[src/rtl/seg_display_pkg.sv]
// ============================================================================
// Module  : seg_display_pkg
// Brief   : Shared FSM state type, glyph table and sizing helpers for the
//           multiplexed seven-segment display controller.
// Rev     : 1.0
// ============================================================================
`default_nettype none

package seg_display_pkg;

    typedef enum logic [1:0] {
        IDLE  = 2'd0,
        SHIFT = 2'd1,
        DONE  = 2'd2
    } state_t;

    // Active-low glyphs, bit0 = a .. bit6 = g; b and d are lowercase forms.
    localparam logic [6:0] GLYPH_TABLE [16] = '{
        7'h40, 7'h79, 7'h24, 7'h30, 7'h19, 7'h12, 7'h02, 7'h78,
        7'h00, 7'h10, 7'h08, 7'h03, 7'h46, 7'h21, 7'h06, 7'h0E
    };

    localparam logic [6:0] DASH  = 7'b0111111;
    localparam logic [6:0] BLANK = 7'h7F;

    function automatic int bcd_digits(input int value_w);
        return (value_w * 31) / 100 + 1;
    endfunction

endpackage

`default_nettype wire

[src/rtl/bin2bcd_seq.sv]
// ============================================================================
// Module  : bin2bcd_seq
// Brief   : Sequential binary-to-BCD (double dabble) / hex-nibble converter
//           with start/busy/done handshake.
// Rev     : 1.0
// ============================================================================
`default_nettype none

module bin2bcd_seq
    import seg_display_pkg::*;
#(
    parameter int VALUE_W    = 16,
    parameter int BCD_DIGITS = bcd_digits(VALUE_W)
) (
    input  logic                    clk,
    input  logic                    rst,
    input  logic                    i_start,
    input  logic                    i_hex,
    input  logic [VALUE_W-1:0]      i_value,
    output logic                    o_busy,
    output logic                    o_done,
    output logic [BCD_DIGITS*4-1:0] o_digits
);

    localparam int BCD_W = BCD_DIGITS * 4;
    localparam int CNT_W = $clog2(VALUE_W + 1);
    localparam logic [CNT_W-1:0] LAST_STEP = CNT_W'(VALUE_W - 1);

    state_t             r_state;
    state_t             w_state_nxt;
    logic [VALUE_W-1:0] r_bin;
    logic [BCD_W-1:0]   r_bcd;
    logic [BCD_W-1:0]   w_bcd_adj;
    logic [CNT_W-1:0]   r_step;
    logic               r_hex;

    always_ff @(posedge clk or posedge rst) begin
        if (rst) begin
            r_state <= IDLE;
        end else begin
            r_state <= w_state_nxt;
        end
    end

    always_comb begin
        w_state_nxt = r_state;
        case (r_state)
            IDLE:    if (i_start) w_state_nxt = SHIFT;
            SHIFT:   if (r_hex || (r_step == LAST_STEP)) w_state_nxt = DONE;
            DONE:    w_state_nxt = IDLE;
            default: w_state_nxt = IDLE;
        endcase
    end

    always_comb begin
        o_busy = (r_state != IDLE);
        o_done = (r_state == DONE);
    end

    // Add-3 correction applied to every BCD digit before each shift.
    always_comb begin
        w_bcd_adj = r_bcd;
        for (int d = 0; d < BCD_DIGITS; d++) begin
            if (r_bcd[d*4 +: 4] >= 4'd5) begin
                w_bcd_adj[d*4 +: 4] = r_bcd[d*4 +: 4] + 4'd3;
            end
        end
    end

    always_ff @(posedge clk or posedge rst) begin
        if (rst) begin
            r_bin  <= '0;
            r_bcd  <= '0;
            r_step <= '0;
            r_hex  <= 1'b0;
        end else if ((r_state == IDLE) && i_start) begin
            r_bin  <= i_value;
            r_bcd  <= '0;
            r_step <= '0;
            r_hex  <= i_hex;
        end else if (r_state == SHIFT) begin
            if (r_hex) begin
                r_bcd <= BCD_W'(r_bin);
            end else begin
                r_bcd  <= {w_bcd_adj[BCD_W-2:0], r_bin[VALUE_W-1]};
                r_bin  <= {r_bin[VALUE_W-2:0], 1'b0};
                r_step <= r_step + CNT_W'(1);
            end
        end
    end

    assign o_digits = r_bcd;

endmodule

`default_nettype wire

[src/rtl/segment_display_ctrl.sv]
// ============================================================================
// Module  : segment_display_ctrl
// Brief   : Multiplexed seven-segment controller with decimal/hex conversion.
//           Optional macro LEADING_ZERO_BLANK_EN blanks decimal leading zeros.
// Rev     : 1.0
// ============================================================================
`default_nettype none

module segment_display_ctrl
    import seg_display_pkg::*;
#(
    parameter int NUM_DIGITS  = 4,
    parameter int VALUE_W     = 16,
    parameter int REFRESH_DIV = 50000
) (
    input  logic                  fpga_clk1,
    input  logic                  reset,
    input  logic [VALUE_W-1:0]    value,
    input  logic                  load,
    input  logic                  hex_mode,
    input  logic [NUM_DIGITS-1:0] dp_sel,
    output logic [6:0]            seg,
    output logic                  dp,
    output logic [NUM_DIGITS-1:0] an,
    output logic                  busy,
    output logic                  overflow
);

    localparam int BCD_DIGITS = bcd_digits(VALUE_W);
    localparam int DIV_W      = $clog2(REFRESH_DIV);
    localparam int IDX_W      = (NUM_DIGITS > 1) ? $clog2(NUM_DIGITS) : 1;

    logic                    w_busy;
    logic                    w_done;
    logic                    w_start;
    logic [BCD_DIGITS*4-1:0] w_bcd;
    logic                    r_hex_cap;
    logic [NUM_DIGITS-1:0]   r_dp_cap;

    assign w_start = load & ~w_busy;

    bin2bcd_seq #(
        .VALUE_W    (VALUE_W),
        .BCD_DIGITS (BCD_DIGITS)
    ) u_conv (
        .clk      (fpga_clk1),
        .rst      (reset),
        .i_start  (w_start),
        .i_hex    (hex_mode),
        .i_value  (value),
        .o_busy   (w_busy),
        .o_done   (w_done),
        .o_digits (w_bcd)
    );

    always_ff @(posedge fpga_clk1 or posedge reset) begin
        if (reset) begin
            r_hex_cap <= 1'b0;
            r_dp_cap  <= '0;
        end else if (w_start) begin
            r_hex_cap <= hex_mode;
            r_dp_cap  <= dp_sel;
        end
    end

    logic [3:0]            w_dig [NUM_DIGITS];
    logic                  w_hi_nz;
    logic                  w_ovf;
    logic [NUM_DIGITS-1:0] w_blank;

    for (genvar g = 0; g < NUM_DIGITS; g++) begin : g_dig
        if (g < BCD_DIGITS) begin : g_src
            assign w_dig[g] = w_bcd[g*4 +: 4];
        end else begin : g_zero
            assign w_dig[g] = 4'd0;
        end
    end

    if (BCD_DIGITS > NUM_DIGITS) begin : g_ovf
        assign w_hi_nz = |w_bcd[BCD_DIGITS*4-1:NUM_DIGITS*4];
    end else begin : g_no_ovf
        assign w_hi_nz = 1'b0;
    end

    assign w_ovf = ~r_hex_cap & w_hi_nz;

`ifdef LEADING_ZERO_BLANK_EN
    logic w_lz_run;
    // Walk down from the top digit; digit 0 is never blanked.
    always_comb begin
        w_blank  = '0;
        w_lz_run = ~r_hex_cap;
        for (int i = NUM_DIGITS - 1; i > 0; i--) begin
            w_lz_run   = w_lz_run & (w_dig[i] == 4'd0);
            w_blank[i] = w_lz_run;
        end
    end
`else
    assign w_blank = '0;
`endif

    logic [3:0]            r_dig [NUM_DIGITS];
    logic [NUM_DIGITS-1:0] r_blank;
    logic [NUM_DIGITS-1:0] r_dpen;
    logic                  r_ovf;

    always_ff @(posedge fpga_clk1 or posedge reset) begin
        if (reset) begin
            for (int i = 0; i < NUM_DIGITS; i++) r_dig[i] <= 4'd0;
            r_blank <= '0;
            r_dpen  <= '0;
            r_ovf   <= 1'b0;
        end else if (w_done) begin
            for (int i = 0; i < NUM_DIGITS; i++) r_dig[i] <= w_dig[i];
            r_blank <= w_blank;
            r_dpen  <= r_dp_cap;
            r_ovf   <= w_ovf;
        end
    end

    logic [DIV_W-1:0]      r_div;
    logic [IDX_W-1:0]      r_idx;
    logic                  r_active;
    logic                  w_wrap;
    logic [IDX_W-1:0]      w_idx_nxt;
    logic                  w_active_nxt;
    logic [6:0]            w_glyph;
    logic                  w_dp_n;
    logic [NUM_DIGITS-1:0] r_an;
    logic [6:0]            r_seg;
    logic                  r_dp;

    assign w_wrap       = (r_div == DIV_W'(REFRESH_DIV - 1));
    assign w_active_nxt = r_active | w_wrap;

    // The first wrap after reset lights digit 0 rather than advancing past it.
    always_comb begin
        w_idx_nxt = r_idx;
        if (w_wrap && r_active) begin
            w_idx_nxt = (r_idx == IDX_W'(NUM_DIGITS - 1)) ? '0 : r_idx + IDX_W'(1);
        end
    end

    always_comb begin
        if (r_ovf) begin
            w_glyph = DASH;
        end else if (r_blank[w_idx_nxt]) begin
            w_glyph = BLANK;
        end else begin
            w_glyph = GLYPH_TABLE[r_dig[w_idx_nxt]];
        end
        w_dp_n = ~(r_dpen[w_idx_nxt] & ~r_blank[w_idx_nxt] & ~r_ovf);
    end

    always_ff @(posedge fpga_clk1 or posedge reset) begin
        if (reset) begin
            r_div    <= '0;
            r_idx    <= '0;
            r_active <= 1'b0;
            r_an     <= '1;
            r_seg    <= BLANK;
            r_dp     <= 1'b1;
        end else begin
            r_div    <= w_wrap ? '0 : r_div + DIV_W'(1);
            r_idx    <= w_idx_nxt;
            r_active <= w_active_nxt;
            if (w_active_nxt) begin
                r_an  <= ~(NUM_DIGITS'(1) << w_idx_nxt);
                r_seg <= w_glyph;
                r_dp  <= w_dp_n;
            end
        end
    end

    assign seg      = r_seg;
    assign dp       = r_dp;
    assign an       = r_an;
    assign busy     = w_busy;
    assign overflow = r_ovf;

endmodule

`default_nettype wire

[config.mk]
export PLATFORM = asap7
export DESIGN_NAME = segment_display_ctrl
export DESIGN_NICKNAME = d
export VERILOG_FILES = /design/src/rtl/seg_display_pkg.sv /design/src/rtl/bin2bcd_seq.sv /design/src/rtl/segment_display_ctrl.sv
export SDC_FILE = /design/constraint.sdc
export NUM_CORES = 1
export LEC_CHECK = 0
export BUFFER_PORTS_ARGS = -buffer_cell BUFx2_ASAP7_75t_R
export CAP_MARGIN = 20
export CORE_AREA = 2.5 2.5 14 14.2
export CORNER = BC
export CTS_BUF_LIST = BUFx4_ASAP7_75t_R BUFx8_ASAP7_75t_R
export CTS_CLUSTER_SIZE = 16
export DETAILED_ROUTE_END_ITERATION = 8
export DIE_AREA = 0 0 16.5 16.7
export GPL_TIMING_DRIVEN = 0
export HOLD_SLACK_MARGIN = 5.0
export PLACE_DENSITY_LB_ADDON = 0.08
export SYNTH_ARGS = -nofsm -noshare
export SYNTH_HDL_FRONTEND = slang
export SYNTH_HIERARCHICAL = 1
export SYNTH_MINIMUM_KEEP_SIZE = 0
export SYNTH_SLANG_ARGS = --single-unit
[constraint.sdc]
# times in ps, capacitances in fF
create_clock -name fpga_clk1 -period 480 [get_ports fpga_clk1]
set_input_delay 72 -clock fpga_clk1 [delete_from_list [all_inputs] [get_ports fpga_clk1]]
set_output_delay 72 -clock fpga_clk1 [all_outputs]
set_load 1 [all_outputs]
==> flow_summary_export.csv, run 1 <==
group,metric,value,unit
yosys,synth_common_cells,"DFFASRHQNx1, INVx1, NAND2x1",
global_routing,grt_pass1_vias,5239,
floorplan,core,130,µm²
pwr,peakVddDrop,4.23,mV
clocking,cts.repair.resized,0,
timing,finalHoldViolCount,0,
route,via_per_inst,6.89,
finish,num_antenna_cells,0,
timing,fin_crit,331,ps
yosys,synth_area_leaders,"DFFASRHQNx1, NAND2x1, OA21x2, AO21x1, AOI211x1",
route,wl,1490,µm
clocking,root_buffer,"BUFx4",
yosys,ys_seq_area_share,46.0,%
clocking,cts_sinks,101,
timing,max_freq,3.02,GHz
floorplan,io_pins,38,
placed_design,placed_cell_area,93.6,µm²
pwr,seqPwrFrac,35.2,%
clocking,post-cts-setup-buffer-count,0,
placed_design,dp_hpwl,1180,µm
route,drc,0,
timing,post-route-period-util,69.0,%
timing,worst_slack,149,ps
route,dr.pass1.iters,3,
yosys,synth-seq-cells,101,
route,drt-wirelength-per-cell,1.88,µm
placed_design,portBuffers,37,
timing,fin_worst_skew,4.34,ps
yosys,synth_area_leader_cell,"DFFASRHQNx1",
setup_path,path_max_fanout,10,
finish,fin_cells,796,
pwr,powerDensity,15100,nW/µm²
pwr,pwr-share-comb,52.9,%
finish,final_core_util,73.3,%
floorplan,fp-row-count,42,
pwr,clkPwrFrac,11.9,%
setup_path,crit_top_cell,"OR4x1",
setup_path,crit_path_end_kind,"register",
pwr,netSwitchingFraction,40.2,%
placed_design,place_inst,781,
setup_path,criticalPathCategory,"register to register",
setup_path,critPathLaunchType,"register",
timing,fin_tns_setup,0,ps
setup_path,critPathSlowestCell,"DFFASRHQNx1",
clocking,cts_tree,"built",
global_routing,grt_pass1_wl,2510,µm
setup_path,crit_family,"simple AND/OR/NAND/NOR gates",
global_routing,grt_max_degree,41,
setup_path,worstPathBufferInverterCount,1,
floorplan,die_h,16.7,µm
yosys,synth.avg_cell_area,0.149,µm²
pwr,p_int,857,µW
yosys,netlist.area_leader.share,46.0,%
clocking,clk_pin_slew,20,ps
finish,n_fill_cell,652,
timing,maxSlewViolCount,0,
route,num_vias,5486,
yosys,yosysUniqueCellTypes,43,
finish,drive_gt1_share,30.6,%
yosys,synthesis.area,83.2,µm²
finish,num-nets-final,732,
setup_path,crit_arrival,367,ps
floorplan,die_w,16.5,µm
clocking,clock_path_buffers,2,
placed_design,place_ws,154,ps
pwr,p_sw,577,µW
setup_path,cp.required,516,ps
setup_path,critical-path-max-stage-delay,57,ps
pwr,cellLeakagePower,0.0467,µW
placed_design,gp_congestion,0.533,
yosys,yosysMostFrequentCell,"DFFASRHQNx1",
timing,rsz0062_at_grt,"false",
timing,setup_viol,0,
floorplan,die_area,276,µm²
finish,area_growth,14.3,%
clocking,numCtsBuffers,9,
clocking,holdBufCountCts,0,
global_routing,grt-ovfl-total,0,
clocking,htree_levels,3,
setup_path,crit_chain,"OR4x1, OR4x1, OR4x1, XNOR2x2, NAND2x2, OAI21x1, BUFx6f, OR4x1, OA211x2, AOI21x1",
floorplan,initial_core_util,64.1,%
yosys,yosys_warnings,33,
flow_run,maxCapViolCount,0,
yosys,netlist_instances,558,
run_status,status,"finished, final reports clean",
route,ant_nets,0,
timing,maxSlewHeadroom,79.3,%
route,drtIter0Drc,121,
global_routing,track_usage,6.82,%
hold_path,hold_path.class,"input pin to asynchronous set/reset pin",
clocking,clock_latency,51,ps
finish,stdcell_area,95.1,µm²
yosys,ys_async_sr_fraction,100,%
yosys,synth_top_flop_cell,"DFFASRHQNx1",
timing,tightestPinTransition,66.4,ps
[worst paths after layout]
path	startpoint	end	slack, ps	depth (start not counted)
setup reg to reg	r_div[0]	seg[2]	149	10
min in group fpga_clk1	dp_sel[0]	r_dp_cap[0]	32	2
max in group asynchronous	reset	seg[4]	373	3
hold reg to reg	r_dpen[0]	r_dpen[0]	38	1
hold / removal	reset	u_conv/o_digits[5]	29	2
setup / recovery	r_div[0]	seg[2]	149	10
[flip-flops by register name, indices dropped and copies added (netlist names)]
name             cells
an                   4
dp                   1
overflow             1
r_active             1
r_dig               16
r_div               16
r_dp_cap             4
r_dpen               4
r_hex_cap            1
r_idx                2
seg                  7
u_conv/o_digits     20
u_conv/r_bin        16
u_conv/r_hex         1
u_conv/r_state       2
u_conv/r_step        5
[placed cells by master (no fill, tap or decap), types with 3 or more instances in the layout]
cell	instances
OAI21x1	17
XNOR2x2	13
OR4x1	8
BUFx6f	8
OR5x1	4
NOR2x1	16
INVx2	4
NAND2x1	52
OR2x2	11
OA211x2	15
INVx1	59
OA22x2	5
TIEHIx1	101
AND4x1	21
BUFx3	8
BUFx4f	3
AND3x1	14
BUFx2	49
AO32x1	12
OR3x1	16
BUFx4	9
BUFx12f	3
AO21x2	10
AOI211x1	15
AO22x1	4
OA21x2	36
XOR2x2	5
AO21x1	40
AOI21x1	7
DFFASRHQNx1	101
AOI22x1	4
AND2x2	23
[power groups by stage]
stage               sequential (µW)  clock (µW)  combinational, µW
floorplan                       501           0                681
global placement                513           0                741
detailed placement              514           0                755
CTS                             505         172                758
global route                    512         182                793
finish                          505         170                758
[metrics by stage]
step                      hold WS [ps]  power, µW
after floorplan                   37.3       1180
after global placement            38.5       1250
after detailed placement          38.9       1270
after CTS                         27.7       1440
after global routing              25.8       1490
final                             29.2       1430
[cell type report]
type                       count  area (µm²)  share of cell area (%)
tie                          101        4.42                    4.65
inverter                      62        2.80                    2.94
clock buffer                  11        1.27                    1.33
timing repair buffer          40        3.54                    3.73
tap                           84        2.45                    2.58
buffer                        32        3.35                    3.53
clock inverter                 4       0.277                   0.291
multi-input combinational    361        38.7                    40.7
sequential                   101        38.3                    40.3
[cells by family (layout without fill, tap and decap cells)]
| kind of cell | Yosys count | after routing | share of synthesized area [%] |
|---|---|---|---|
| compound gates | 171 | 171 | 23.8 |
| other cells | 2 | 101 | 0.105 |
| xor+xnor | 18 | 18 | 3.47 |
| fa+ha+maj | 1 | 1 | 0.158 |
| buf+inv | 94 | 149 | 7.38 |
| flops | 101 | 101 | 46.0 |
| simple gates | 171 | 171 | 19.1 |
[layer usage]
layer | vias up | routed length [µm] | track usage, %
M4 | 30 | 128 | 2.68
M2 | 3066 | 493 | 13.5
M3 | 256 | 832 | 15.1
M1 | 2132 | - | -
M5 | 2 | 39 | 1.64
M6 | 0 | 0 | 0
M7 | - | 0 | 0
(Power assumes the default switching activity.)
==> inputs of run 2 (changes only) <==
CORE_AREA = 2.5 2.5 14.7 14.9   (was 2.5 2.5 14 14.2)
DIE_AREA = 0 0 17.2 17.4   (was 0 0 16.5 16.7)
clock period = 300 ps   (was 480 ps; I/O delays follow)
==> run 2 against run 1 <==
Compared with the run above: utilization fell by 6.7 points; die area rose by 8.6%; routed wire length grew 3.1%; via count increased by 2.9%; clock skew is 1.1 ps lower; critical path type unchanged; critical endpoint unchanged; largest cell class unchanged.
==> flow_summary_export.csv, run 2 (synthesis gave the netlist of run 1 again) <==
group,metric,value,unit
run_status,status,"finished, final reports clean",
clocking,numCtsBuffers,9,
setup_path,critPathLaunchType,"register",
hold_path,hold_start,"value[10]",
setup_path,path_max_fanout,8,
setup_path,cp.required,337,ps
finish,num-nets-final,769,
setup_path,r2r-start,"r_div[0]",
clocking,clock_path_buffers,2,
finish,drive_gt1_share,34.3,%
global_routing,grt-ovfl-total,0,
clocking,clk_pin_slew,22,ps
route,dr.pass1.iters,4,
clocking,clock_latency,49,ps
route,wl,1540,µm
pwr,powerDensity,23400,nW/µm²
floorplan,die_area,299,µm²
setup_path,crit_path_end_kind,"register",
route,drc,0,
pwr,seqPwrFrac,35.1,%
placed_design,place_ws,-26.6,ps
floorplan,die_w,17.2,µm
clocking,root_buffer,"BUFx4",
hold_path,min_delay_worst_endpoint,"u_conv/r_bin[10]",
floorplan,core,148,µm²
finish,mostFrequentLayoutCells,"DFFASRHQNx1, TIEHIx1, BUFx2, INVx1, NAND2x1",
placed_design,portBuffers,37,
clocking,cts_tree,"built",
timing,tightestPinTransition,96.7,ps
flow_run,maxCapViolCount,0,
hold_path,min_path_cells,2,
finish,num_antenna_cells,0,
floorplan,die_h,17.4,µm
pwr,clkPwrFrac,11.9,%
global_routing,track_usage,6.34,%
timing,max_freq,3.40,GHz
global_routing,grt_pass1_wl,2550,µm
pwr,p_int,1380,µW
floorplan,initial_core_util,56.4,%
timing,fin_crit,294,ps
hold_path,hold_path.class,"input pin to register",
route,via_per_inst,6.72,
global_routing,grt_max_degree,35,
setup_path,crit_arrival,330,ps
setup_path,criticalPathCategory,"register to register",
floorplan,io_pins,38,
pwr,peakVddDrop,6.97,mV
timing,fin_worst_skew,3.21,ps
setup_path,reg2reg_slack,6,ps
route,drtIter0Drc,146,
floorplan,fp-row-count,45,
clocking,cts_sinks,101,
pwr,netSwitchingFraction,40.1,%
finish,largest_reg_flops,20,
timing,fin_tns_setup,0,ps
clocking,htree_levels,3,
timing,maxSlewHeadroom,69.8,%
route,drt-wirelength-per-cell,1.83,µm
pwr,cellLeakagePower,0.0502,µW
route,ant_nets,0,
timing,worst_slack,6.28,ps
setup_path,rr_endpoint,"seg[2]",
timing,finalHoldViolCount,0,
timing,setup_viol,0,
global_routing,grt_pass1_vias,5259,
placed_design,dp_hpwl,1210,µm
setup_path,ff2ff_path_depth,9,
pwr,pwr-share-comb,53.0,%
timing,maxSlewViolCount,0,
finish,area_growth,18.1,%
placed_design,gp_congestion,0.516,
timing,post-route-period-util,97.9,%
pwr,p_sw,925,µW
route,num_vias,5646,
run 2: final cells by class:
cell class | count | area (µm²)
buffer | 30 | 3.18
clock buffer | 12 | 1.30
clock inverter | 4 | 0.277
fill | 764 | 49.3
inverter | 62 | 2.80
multi-input combinational | 361 | 38.7
sequential | 101 | 38.3
tap | 90 | 2.62
tie | 101 | 4.42
timing repair buffer | 79 | 6.72
run 2: stage by stage:
stage | power (µW) | hold WS (ps) | cells | area (µm²) | utilization, %
6_report | 2300 | 8.42 | 840 | 98.3 | 66.6
5_1_grt | 2390 | 5.10 | 840 | 98.3 | 66.6
4_1_cts | 2310 | 5.01 | 822 | 96.9 | 65.6
3_3_place_gp | 2010 | 38.6 | 784 | 92.9 | 62.9
2_1_floorplan | 1890 | 37.3 | 657 | 87.6 | -
3_5_place_dp | 2030 | 39.6 | 787 | 93.7 | 63.5
run 2: power groups by stage:
stage	registers, µW	clock network (µW)	logic (µW)
2_1_floorplan	802	0	1090
3_3_place_gp	820	0	1190
3_5_place_dp	823	0	1210
4_1_cts	809	278	1220
5_1_grt	819	293	1280
6_report	808	274	1220
run 2: worst max path at each step:
stage / slack, ps / end / start
4_1_cts: 2 / seg[3] / r_div[0]
3_3_place_gp: -24 / seg[2] / r_div[0]
6_report: 6 / seg[2] / r_div[0]
5_1_grt: -1 / seg[6] / r_div[0]
2_1_floorplan: -3 / seg[2] / r_div[0]
3_5_place_dp: -27 / seg[2] / r_div[0]
run 2: timing repair:
action | 4_1_cts | 5_1_grt
hold buffers | 9 | 11
setup buffers | 11 | 8
hold endpoints to repair | 9 | 11
resized for setup | 1 | 0
cloned | 0 | 0
setup endpoints to repair | 7 | 6
pin swaps | 7 | 7
run 2: routing by layer:
layer	routed length [µm]	track usage, %	up-vias
M6	0	0	0
M7	0	0	-
M2	553	12.7	3202
M1	-	-	2207
M3	845	14.2	208
M5	37	1.84	0
M4	103	1.76	29
run 2: critical path, cell delays in order (launching register included):
cell and delay (ps):
DFFASRHQNx1 52, OR4x2 36, OR4x1 27, OR5x1 32, OA31x2 25, OA22x2 22
OA21x2 21, OR4x1 27, OA211x2 27, AOI21x1 9
==> inputs of run 3 (changes only) <==
RECOVER_POWER = 50   (was default)
==> run 3 against run 2 <==
Compared with the run above: clock-buffer cell count is the same; combinational power is essentially flat; maximum frequency shrank 0.19%; clock skew grew 0.27 ps; critical path type unchanged; critical endpoint unchanged.
==> flow_summary_export.csv, run 3 (synthesis gave the netlist of run 1 again) <==
group,metric,value,unit
run_status,status,"finished, final reports clean",
route,routedLengthm2,551,µm
clocking,root_buffer,"BUFx4",
floorplan,initial_core_util,56.4,%
pwr,cellLeakagePower,0.0495,µW
route,dr.pass1.iters,4,
clocking,clock_latency,50,ps
finish,num_antenna_cells,0,
floorplan,die_h,17.4,µm
timing,maxSlewHeadroom,47.1,%
floorplan,core,148,µm²
setup_path,ff2ff_path_depth,9,
finish,largest_reg_flops,20,
floorplan,die_area,299,µm²
timing,maxSlewViolCount,0,
setup_path,crit_arrival,331,ps
finish,stdcell_area,97.7,µm²
pwr,powerDensity,23500,nW/µm²
floorplan,io_pins,38,
finish,final_core_util,66.2,%
finish,mostFrequentLayoutCells,"DFFASRHQNx1, TIEHIx1, BUFx2, INVx1, NAND2x1",
timing,post-route-period-util,98.1,%
setup_path,rr_endpoint,"seg[2]",
placed_design,portBuffers,37,
global_routing,track_usage,6.34,%
timing,fin_crit,294,ps
clocking,htree_levels,3,
flow_run,maxCapViolCount,0,
setup_path,reg2reg_slack,6,ps
hold_path,hold_path.class,"input pin to asynchronous set/reset pin",
setup_path,r2r-start,"r_div[0]",
placed_design,placed_cell_area,93.7,µm²
global_routing,grt-ovfl-total,0,
timing,finalHoldViolCount,0,
pwr,peakVddDrop,6.97,mV
global_routing,grt_pass1_vias,5259,
floorplan,die_w,17.2,µm
route,drtIter0Drc,134,
finish,n_fill_cell,770,
route,via_per_inst,6.72,
route,ant_nets,0,
route,drt-wirelength-per-cell,1.83,µm
route,top_layer,"M5",
setup_path,path_max_fanout,8,
finish,drive_gt1_share,34.1,%
placed_design,dp_hpwl,1210,µm
floorplan,fp-row-count,45,
clocking,cts_tree,"built",
placed_design,gp_congestion,0.516,
clocking,clock_path_buffers,2,
route,num_vias,5645,
route,wl_m4,105,µm
clocking,numCtsBuffers,9,
finish,area_growth,17.4,%
setup_path,criticalPathCategory,"register to register",
setup_path,crit_path_end_kind,"register",
route,drc,0,
global_routing,grt_pass1_wl,2550,µm
setup_path,critPathLaunchType,"register",
timing,tightestPinTransition,169,ps
clocking,cts_sinks,101,
timing,max_freq,3.40,GHz
clocking,clk_pin_slew,22,ps
setup_path,cp.required,337,ps
route,wl,1540,µm
timing,fin_worst_skew,3.48,ps
timing,setup_viol,0,
finish,num-nets-final,769,
route,wl_m3,845,µm
global_routing,grt_max_degree,35,
## run 3: layer usage
metal  vias up  track usage, %
M1        2207               -
M2        3197            12.7
M3         214            14.2
M4          27            1.76
M5           0            1.84
M6           0               0
M7           -               0
## run 3: what timing repair did
action | CTS | global route
setup buffers | 11 | 8
pin swaps | 7 | 7
endpoints found under the hold margin | 9 | 11
gates resized for setup | 1 | 0
hold buffers | 9 | 11
endpoints found under the setup margin | 7 | 6
## run 3: report_power, final
group          switching (µW)  leakage, µW  internal (µW)
sequential                151       0.0112            657
clock                     166      0.00117            109
combinational             606       0.0371            610
total                     923       0.0495           1380
## run 3: how the worst max path moves through the flow
stage / depth (start not counted) / end / startpoint / slack [ps]
floorplan: 10 / seg[2] / r_div[0] / -3
global placement: 10 / seg[2] / r_div[0] / -24
detailed placement: 10 / seg[2] / r_div[0] / -27
CTS: 10 / seg[3] / r_div[0] / 2
global route: 10 / seg[6] / r_div[0] / -1
finish: 9 / seg[2] / r_div[0] / 6
## run 3: area by class of cell
| class | instances | area [µm²] | share of cell area [%] |
|---|---|---|---|
| inverter | 62 | 2.78 | 2.85 |
| buffer | 30 | 3.18 | 3.25 |
| clock inverter | 4 | 0.277 | 0.284 |
| timing repair buffer | 79 | 6.09 | 6.24 |
| tie | 101 | 4.42 | 4.52 |
| sequential | 101 | 38.3 | 39.2 |
| clock buffer | 12 | 1.30 | 1.33 |
| tap | 90 | 2.62 | 2.69 |
| multi-input combinational | 361 | 38.7 | 39.6 |
## run 3: critical path, stage by stage, from the launching register on
cell and delay, ps:
DFFASRHQNx1 52, OR4x2 36, OR4x1 27, OR5x1 32, OA31x2 25, OA22x2 22, OA21x2 21, OR4x1 27
OA211x2 27, AOI21x1 9
## run 3: metrics by stage
step	TNS [ps]	setup slack (ps)	hold slack (ps)	instances	total power [µW]
2_1_floorplan	-2.61	-2.61	37.3	657	1890
3_3_place_gp	-114	-23.9	38.6	784	2010
3_5_place_dp	-136	-26.6	39.6	787	2030
4_1_cts	0	1.80	5.01	822	2310
5_1_grt	-1.40	-1.40	1.36	840	2390
6_report	0	5.72	4.53	840	2300
